**src/rtl/mult_div_ctrl.sv**
```systemverilog
// rtl/mult_div_ctrl.sv - iterative HI/LO multiply/divide unit with E-stage interlock
// Optional divider datapath: define MULT_DIV_CTRL_DIV_EN to include DIV/DIVU.
module mult_div_ctrl (
  input  logic        clk,
  input  logic        rst_n,
  input  logic        e_md_valid,
  input  logic [5:0]  E_func,
  input  logic [31:0] E_valA,
  input  logic [31:0] E_valB,
  input  logic        e_flush,
  output logic        e_stall,
  output logic        md_busy,
  output logic        md_done,
  output logic [31:0] hi,
  output logic [31:0] lo,
  output logic [31:0] e_md_rdata
);

  localparam logic [5:0] FN_MFHI  = 6'h10;
  localparam logic [5:0] FN_MFLO  = 6'h12;
  localparam logic [5:0] FN_MULT  = 6'h18;
  localparam logic [5:0] FN_MULTU = 6'h19;
  localparam logic [5:0] FN_DIV   = 6'h1A;
  localparam logic [5:0] FN_DIVU  = 6'h1B;

  typedef enum logic [1:0] {IDLE, CALC, FIX} state_t;

  state_t      state;
  logic [4:0]  cnt;
  // Shared working pair: product {acc_hi,acc_lo}, or remainder/quotient for divide
  logic [31:0] acc_hi;
  logic [31:0] acc_lo;
  logic [31:0] opb;
  logic        sgn_ab;

  logic        is_mul;
  logic        is_div;
  logic        is_signed;
  logic        sign_a;
  logic        sign_b;
  logic [31:0] abs_a;
  logic [31:0] abs_b;
  logic        start;

  logic [32:0] mul_sum;
  logic [63:0] mul_next;
  logic [63:0] prod_fix;
  logic [31:0] step_hi;
  logic [31:0] step_lo;
  logic [31:0] res_hi;
  logic [31:0] res_lo;

  assign is_mul    = (E_func == FN_MULT) || (E_func == FN_MULTU);
  assign is_signed = (E_func == FN_MULT) || (E_func == FN_DIV);
`ifdef MULT_DIV_CTRL_DIV_EN
  assign is_div    = (E_func == FN_DIV) || (E_func == FN_DIVU);
`else
  assign is_div    = 1'b0;
`endif

  // Flush beats a coincident start; only IDLE may accept a new operation
  assign start  = (state == IDLE) && e_md_valid && (is_mul || is_div) && !e_flush;
  assign sign_a = is_signed & E_valA[31];
  assign sign_b = is_signed & E_valB[31];
  assign abs_a  = sign_a ? -E_valA : E_valA;
  assign abs_b  = sign_b ? -E_valB : E_valB;

  // Shift-add: conditionally add multiplicand to the top half, then shift the 65-bit value right
  assign mul_sum  = {1'b0, acc_hi} + (acc_lo[0] ? {1'b0, opb} : 33'd0);
  assign mul_next = {mul_sum, acc_lo[31:1]};
  assign prod_fix = sgn_ab ? -{acc_hi, acc_lo} : {acc_hi, acc_lo};

`ifdef MULT_DIV_CTRL_DIV_EN
  logic        op_div;
  logic        sgn_a_q;
  logic        div_zero;
  logic [32:0] rem_sh;
  logic [32:0] rem_diff;

  // Restoring step: shift next dividend bit into the remainder and trial-subtract
  assign rem_sh   = {acc_hi, acc_lo[31]};
  assign rem_diff = rem_sh - {1'b0, opb};
`endif

  // Select the per-iteration update and the sign-corrected result for the active op
  always_comb begin
    step_hi = mul_next[63:32];
    step_lo = mul_next[31:0];
    res_hi  = prod_fix[63:32];
    res_lo  = prod_fix[31:0];
`ifdef MULT_DIV_CTRL_DIV_EN
    if (op_div) begin
      step_hi = rem_diff[32] ? rem_sh[31:0] : rem_diff[31:0];
      step_lo = {acc_lo[30:0], ~rem_diff[32]};
      res_hi  = sgn_a_q ? -acc_hi : acc_hi;
      // Zero divisor yields all-ones quotient regardless of sign; remainder restores A
      res_lo  = div_zero ? 32'hFFFF_FFFF : (sgn_ab ? -acc_lo : acc_lo);
    end
`endif
  end

  // Stall only a dependent MD instruction while an operation is in flight
  assign e_stall    = md_busy & e_md_valid;
  assign e_md_rdata = (E_func == FN_MFHI) ? hi :
                      (E_func == FN_MFLO) ? lo : 32'd0;

  // Control FSM, iteration datapath and architectural HI/LO
  always_ff @(posedge clk or negedge rst_n) begin
    if (!rst_n) begin
      state    <= IDLE;
      cnt      <= 5'd0;
      acc_hi   <= 32'd0;
      acc_lo   <= 32'd0;
      opb      <= 32'd0;
      sgn_ab   <= 1'b0;
      hi       <= 32'd0;
      lo       <= 32'd0;
      md_busy  <= 1'b0;
      md_done  <= 1'b0;
`ifdef MULT_DIV_CTRL_DIV_EN
      op_div   <= 1'b0;
      sgn_a_q  <= 1'b0;
      div_zero <= 1'b0;
`endif
    end else begin
      md_done <= 1'b0;
      case (state)
        IDLE: begin
          if (start) begin
            state   <= CALC;
            md_busy <= 1'b1;
            cnt     <= 5'd0;
            acc_hi  <= 32'd0;
            acc_lo  <= abs_a;
            opb     <= abs_b;
            sgn_ab  <= sign_a ^ sign_b;
`ifdef MULT_DIV_CTRL_DIV_EN
            op_div   <= is_div;
            sgn_a_q  <= sign_a;
            div_zero <= (E_valB == 32'd0);
`endif
          end
        end
        CALC: begin
          if (e_flush) begin
            state   <= IDLE;
            md_busy <= 1'b0;
            cnt     <= 5'd0;
          end else begin
            acc_hi <= step_hi;
            acc_lo <= step_lo;
            cnt    <= cnt + 5'd1;
            if (cnt == 5'd31) begin
              state <= FIX;
            end
          end
        end
        FIX: begin
          state   <= IDLE;
          md_busy <= 1'b0;
          if (!e_flush) begin
            hi      <= res_hi;
            lo      <= res_lo;
            md_done <= 1'b1;
          end
        end
        default: begin
          state   <= IDLE;
          md_busy <= 1'b0;
        end
      endcase
    end
  end

endmodule

```
**config.mk**
```make
export PLATFORM = asap7
export DESIGN_NAME = mult_div_ctrl
export DESIGN_NICKNAME = d
export VERILOG_FILES = /design/src/rtl/mult_div_ctrl.sv
export SDC_FILE = /design/constraint.sdc
export NUM_CORES = 1
export LEC_CHECK = 0
export BUFFER_PORTS_ARGS = -buffer_cell BUFx2_ASAP7_75t_R
export CORE_ASPECT_RATIO = 1.5
export CORE_MARGIN = 2
export CORE_UTILIZATION = 55
export CORNER = TC
export CTS_BUF_LIST = BUFx4_ASAP7_75t_R
export DETAILED_ROUTE_END_ITERATION = 6
export GPL_TIMING_DRIVEN = 0
export MAX_ROUTING_LAYER = M5
export PLACE_DENSITY = 0.83
export SLEW_MARGIN = 10
export SYNTH_ARGS = -nofsm -noshare
export SYNTH_HDL_FRONTEND = slang
export SYNTH_SLANG_ARGS = --single-unit
```
**constraint.sdc**
```tcl
# times in ps, capacitances in fF
create_clock -name clk -period 560 [get_ports clk]
set_input_delay 56 -clock clk [delete_from_list [all_inputs] [get_ports clk]]
set_output_delay 56 -clock clk [all_outputs]
set_load 1 [all_outputs]
```
==> results of run 1 <==
## per-stage QoR
stage	hold slack (ps)	instances	util, %	TNS (ps)
after floorplan	34.8	1815	-	0
after global placement	70.7	2165	62.3	-350
after detailed placement	53.4	2168	62.6	-392
after CTS	0.573	2202	63.4	0
after global routing	7.35	2205	63.5	0
final	11.1	2205	63.5	0
## cells in the final DEF (no fill, tap or decap), types with 65 or more instances in the layout
master	count
OR3x1	90
XNOR2x2	112
AO21x1	138
DFFASRHQNx1	170
AND3x1	65
TIEHIx1	170
BUFx2	302
OA21x2	119
AND2x2	82
INVx1	129
NAND2x1	125
## timing repair
item | in CTS | in global routing
pin swaps | 1 | 0
gates resized for setup | 0 | 5
hold buffers | 6 | 3
setup buffers | 1 | 0
setup endpoints to repair | 11 | 6
endpoints found under the hold margin | 57 | 3
## path summary, 6_finish.rpt
kind | start | to | depth (start not counted) | slack, ps
setup / recovery | acc_lo[0] | acc_hi[25] | 13 | 10
hold / removal | E_valB[17] | opb[17] | 4 | 11
setup reg to reg | acc_lo[0] | acc_hi[25] | 13 | 10
hold reg to reg | cnt[4] | state[1] | 2 | 69
max in group asynchronous | rst_n | cnt[2] | 5 | 432
min in group asynchronous | rst_n | md_done | 4 | 15
## tightest hold or removal path: cells and delay by family
| family | cells | cell delay (ps) |
|---|---|---|
| compound gates | 3 | 36 |
| buf+inv | 1 | 18 |
## power by group
part           switching [mW]  internal [mW]  total [mW]
clock                   0.130         0.0638       0.194
sequential             0.0581          0.354       0.412
combinational           0.546          0.545        1.09
total                   0.734          0.962        1.70
## flip-flops by register name, summed over array words and instances, names as in the netlist
register and flops:
cnt 5, opb 32, md_busy 1, md_done 1, acc_hi 32, sgn_ab 1
hi 32, state 2, acc_lo 32, lo 32
## cell usage after synthesis (7+ instances only)
cell type / instances
AO221x1: 7
OR3x1: 90
BUFx2: 124
XNOR2x2: 112
OA31x2: 8
AND2x2: 82
OAI21x1: 40
OA22x2: 9
OR5x1: 10
AO21x1: 138
OR2x2: 54
OAI22x1: 14
AOI211x1: 10
NOR2x1: 36
DFFASRHQNx1: 170
INVx1: 129
XOR2x2: 52
AOI21x1: 26
OR4x1: 26
AO32x1: 22
NOR3x1: 18
MAJx2: 16
AND5x1: 15
OA21x2: 119
OA211x2: 58
AND3x1: 65
AND4x1: 30
NAND2x1: 125
## logic make-up after synthesis
group	Yosys count	share of synthesized area, %
simple gates	558	24.3
xor+xnor	165	12.3
flops	170	30.0
compound gates	476	25.2
other cells	1	0.0204
buf+inv	259	7.08
fa+ha+maj	17	1.07
## per-layer routing
metal	routed length, um	up-vias	GRT usage, %
M1	-	6316	-
M2	1670	9447	22.4
M3	3130	1206	27.5
M4	633	138	2.58
M5	212	0	3.26
M6	0	0	-
M7	0	-	-
## area by class of cell
| cell class | count | area [um2] | area share [%] |
|---|---|---|---|
| Buffer | 127 | 9.54 | 3.89 |
| Clock buffer | 17 | 1.74 | 0.709 |
| Clock inverter | 13 | 1.01 | 0.411 |
| Inverter | 129 | 5.64 | 2.30 |
| Multi-Input combinational cell | 1216 | 135 | 55.2 |
| Sequential cell | 170 | 64.4 | 26.3 |
| Tap cell | 178 | 5.19 | 2.12 |
| Tie cell | 170 | 7.44 | 3.04 |
| Timing Repair Buffer | 185 | 14.6 | 5.98 |
==> impl_metrics.py, run 1 <==
metrics = {
    "placement": {
        "hpwlAfterDp_mm": 4.77,
        "place_ws_ps": -60.5,
        "place.gp.congestion": 0.772,
        "io_buffers": 172,
        "place_area_um2": 241,
    },
    "detailed_routing": {
        "vias": 17100,
        "routed_wirelength_mm": 5.64,
        "ant_nets": 0,
        "drc": 0,
        "viasPerCell": 7.76,
        "drt_iter0_drc": 318,
        "routedWlPerCell_um": 2.56,
        "firstDrtPassIters": 4,
    },
    "final_layout": {
        "diodes": 0,
        "fillers": 2109,
        "area_delta_synth_final_pct": 13.9,
        "final_nets": 2091,
        "drive_gt1_share_pct": 43.2,
        "final_cell_area_um2": 245,
    },
    "sta": {
        "slew_headroom_pct": 63.6,
        "drv_slew": 0,
        "rsz0062_at_grt": "false",
        "setup_viol": 0,
        "clock_skew_ps": 6.78,
        "fin_crit_ps": 550,
        "setup_slack_ps": 9.51,
        "fmax_mhz": 1820,
        "final_hold_viol_count": 0,
        "tightest_slew_ps": 117,
        "fin_crit_sh_pct": 98.3,
    },
    "grt": {
        "gr-total-overflow": 0,
        "grt_pass1_vias": 15700,
        "grt.total_usage_pct": 15.1,
        "grt_pass1_wl_mm": 8.47,
        "grt_max_degree": 64,
    },
    "yosys": {
        "netlist.area_leader.share_pct": 30.0,
        "synth.area.top_cells": "DFFASRHQNx1 (30%), XNOR2x2 (8.4%), OA21x2 (5.7%)",
        "synth_area_um2": 215,
        "async_flop_share_pct": 100,
        "ys_warn_count": 1,
        "netlist_instances": 1646,
        "yosysTopAreaCell": "DFFASRHQNx1",
        "synth_area_per_cell_um2": 0.131,
        "yosys_most_used_dff": "DFFASRHQNx1",
        "synth_seq_cells": 170,
        "yosysUniqueCellTypes": 43,
        "ys_seq_area_share_pct": 30.0,
    },
    "floorplanning": {
        "dieWidth_um": 20.1,
        "coreArea_um2": 385,
        "die_area_um2": 568,
        "die_height_um": 28.2,
        "start_util_pct": 55.8,
        "rows": 89,
        "io_pins": 173,
    },
    "critical_path": {
        "cp_num_buf_inv": 3,
        "cp_max_fo": 33,
        "critPathCaptureType": "flop",
        "critPathLaunchType": "flop",
        "slowest_stage": "DFFASRHQNx1",
        "cp_slowest_stage_delay_ps": 64,
        "crit_chain": "BUFx4f -> BUFx12f -> BUFx3 -> NOR2x1 -> FAx1 -> AO221x1 -> OA221x2 -> OA21x2 -> OA31x2 -> OA31x2 -> OA21x2 -> OR4x1 -> NAND3x1",
        "arrival_ps": 613,
        "critPathKind": "flop to flop",
        "crit_family": "compound AO/OA/AOI/OAI gates",
        "critPathRequiredTime_ps": 622,
    },
    "clock_network": {
        "clock-root-buffer": "BUFx4",
        "cts_tree": "done",
        "clk_latency_ps": 82,
        "cts_sinks": 170,
        "h-tree-depth": 4,
        "clk_pin_slew_ps": 29,
        "clockBufferDepth": 2,
        "cts_inserted_buffers": 17,
    },
    "power_and_ir_drop": {
        "power.leakage_nw": 197,
        "power_density_nw_per_um2": 6930,
        "peakVddDrop_mv": 2.80,
        "p_total_mw": 1.70,
    },
    "run_status": {
        "outcome": "finished clean",
    },
    "flow_run": {
        "drv_cap": 0,
    },
    "min_path": {
        "hold_path.class": "input pin to flop",
    },
}
No activity file was read; power rests on OpenSTA's default activity.
==> inputs of run 2 (changes only) <==
==> constraint.sdc (replaced) <==
# times in ps, capacitances in fF
create_clock -name clk -period 463 [get_ports clk]
set_input_delay 46.3 -clock clk [delete_from_list [all_inputs] [get_ports clk]]
set_output_delay 46.3 -clock clk [all_outputs]
set_load 1 [all_outputs]
==> run 2 against run 1 <==
Against the previous run: maximum frequency rose by 21%; via count rose by 2.0%; hold slack got worse by 4.8 ps; highest routed layer unchanged.
==> impl_metrics.py, run 2 (synthesis results as in run 1) <==
metrics = {
    "detailed_routing": {
        "drc": 0,
        "viasPerCell": 7.83,
        "routed_wirelength_mm": 5.74,
        "ant_nets": 0,
        "drt_iter0_drc": 410,
        "vias": 17400,
        "routedWlPerCell_um": 2.58,
        "firstDrtPassIters": 4,
    },
    "final_layout": {
        "final_cell_mix": "BUFx2 (304), DFFASRHQNx1 (170), TIEHIx1 (170)",
        "fin_util_pct": 64.2,
        "stdcell_count": 2227,
        "fillers": 1962,
        "diodes": 0,
        "final_nets": 2111,
        "drive_gt1_share_pct": 43.9,
        "area_delta_synth_final_pct": 15.1,
        "layout_commonest_cell": "BUFx2",
    },
    "clock_network": {
        "cts_tree": "done",
        "cts_sinks": 170,
        "clk_pin_slew_ps": 29,
        "clk_latency_ps": 83,
        "h-tree-depth": 4,
        "clock-root-buffer": "BUFx4",
        "clockBufferDepth": 2,
        "cts_inserted_buffers": 17,
    },
    "sta": {
        "whs_ps": 6.32,
        "rsz0062_at_grt": "false",
        "slew_headroom_pct": 62.5,
        "fin_crit_ps": 455,
        "fin_crit_sh_pct": 98.2,
        "final_hold_viol_count": 0,
        "fmax_mhz": 2200,
        "setup_viol": 0,
        "clock_skew_ps": 6.81,
        "tightest_slew_ps": 120,
        "drv_slew": 0,
    },
    "floorplanning": {
        "rows": 89,
        "start_util_pct": 55.8,
        "io_pins": 173,
        "die_area_um2": 568,
        "dieWidth_um": 20.1,
        "die_height_um": 28.2,
        "coreArea_um2": 385,
    },
    "power_and_ir_drop": {
        "pwr-share-comb_pct": 64.5,
        "cell_internal_pwr_mw": 1.20,
        "power_density_nw_per_um2": 8510,
        "p_clk_share_pct": 11.8,
        "switching_share_pct": 43.2,
        "p_total_mw": 2.11,
        "peakVddDrop_mv": 3.48,
        "switchingPower_uw": 909,
        "power.leakage_nw": 200,
        "p_seq_share_pct": 23.7,
    },
    "critical_path": {
        "critPathRequiredTime_ps": 528,
        "arrival_ps": 520,
        "cp_max_fo": 7,
        "critPathLaunchType": "flop",
        "critPathKind": "flop to flop",
        "critPathCaptureType": "flop",
    },
    "grt": {
        "grt_pass1_vias": 15700,
        "grt.total_usage_pct": 15.3,
        "grt_pass1_wl_mm": 8.58,
        "gr-total-overflow": 0,
        "grt_max_degree": 65,
    },
    "placement": {
        "io_buffers": 172,
        "dp_cells": 2168,
        "hpwlAfterDp_mm": 4.77,
        "place.gp.congestion": 0.756,
    },
    "run_status": {
        "outcome": "finished clean",
    },
    "flow_run": {
        "drv_cap": 0,
    },
    "min_path": {
        "hold_path.class": "input pin to flop",
    },
}
## run 2: changes by cell type in the layout (fill, tap and decap cells not counted), sizes merged
cell | previous run | this run
BUF | 329 | 350
CKINVDC | 0 | 1
## run 2: path summary, 6_finish.rpt
kind,start,end,slack [ps],cells past startpoint
worst max-delay path,acc_lo[0],hi[28],8,11
worst min-delay path,E_valB[18],opb[18],6,4
worst max register to register,acc_lo[0],hi[28],8,11
worst min register to register,hi[16],hi[16],70,2
max in group asynchronous,rst_n,acc_lo[7],351,5
min in group asynchronous,rst_n,md_done,10,4
## run 2: power by group through the flow
stage | clock, mW | sequential [mW] | combinational (mW)
5_1_grt | 0.261 | 0.503 | 1.39
2_1_floorplan | 0 | 0.494 | 1.14
4_1_cts | 0.248 | 0.498 | 1.33
3_5_place_dp | 0 | 0.508 | 1.31
3_3_place_gp | 0 | 0.508 | 1.29
6_report | 0.249 | 0.500 | 1.36
## run 2: metal layers
metal | part of all wire [%] | vias to the layer above | wire, um | track usage [%]
M7 | 0 | - | 0 | -
M6 | 0 | 0 | 0 | -
M5 | 3.4 | 0 | 197 | 3.17
M4 | 12 | 133 | 661 | 2.48
M3 | 55 | 1397 | 3170 | 27.8
M2 | 30 | 9559 | 1710 | 23.0
M1 | - | 6357 | - | -
## run 2: area by class of cell
| cell class | instances | area [um2] | area share, % |
|---|---|---|---|
| Clock inverter | 14 | 1.41 | 0.572 |
| Clock buffer | 18 | 1.84 | 0.743 |
| Timing Repair Buffer | 207 | 16.6 | 6.71 |
| Sequential cell | 170 | 64.4 | 26.1 |
| Tie cell | 170 | 7.44 | 3.01 |
| Multi-Input combinational cell | 1216 | 135 | 54.8 |
| Tap cell | 178 | 5.19 | 2.10 |
| Inverter | 129 | 5.64 | 2.28 |
| Buffer | 125 | 9.35 | 3.78 |
## run 2: metrics by stage
stage                     cell area (um2)  worst slack [ps]  TNS [ps]
after floorplan                       223             -38.3      -179
after global placement                241             -82.8      -634
after detailed placement              242             -86.3      -679
after CTS                             247              1.36         0
after global routing                  247              1.33         0
final                                 247              8.29         0
## run 2: worst max-delay path, stage by stage (launching register included)
cell	delay, ps
DFFASRHQNx1	59
BUFx3	26
BUFx6f	22
BUFx3	20
AND5x2	41
AND3x1	40
AND5x1	53
AND5x1	53
AND5x1	53
AO21x1	25
XOR2x2	24
AO21x1	19
## run 2: timing repair
item / CTS / global route
setup buffers: 14 / 5
setup endpoints to repair: 13 / 6
gates resized for setup: 7 / 2
pin swaps: 9 / 10
hold buffers: 11 / 1
cloned: 1 / 0
hold endpoints to repair: 66 / 1
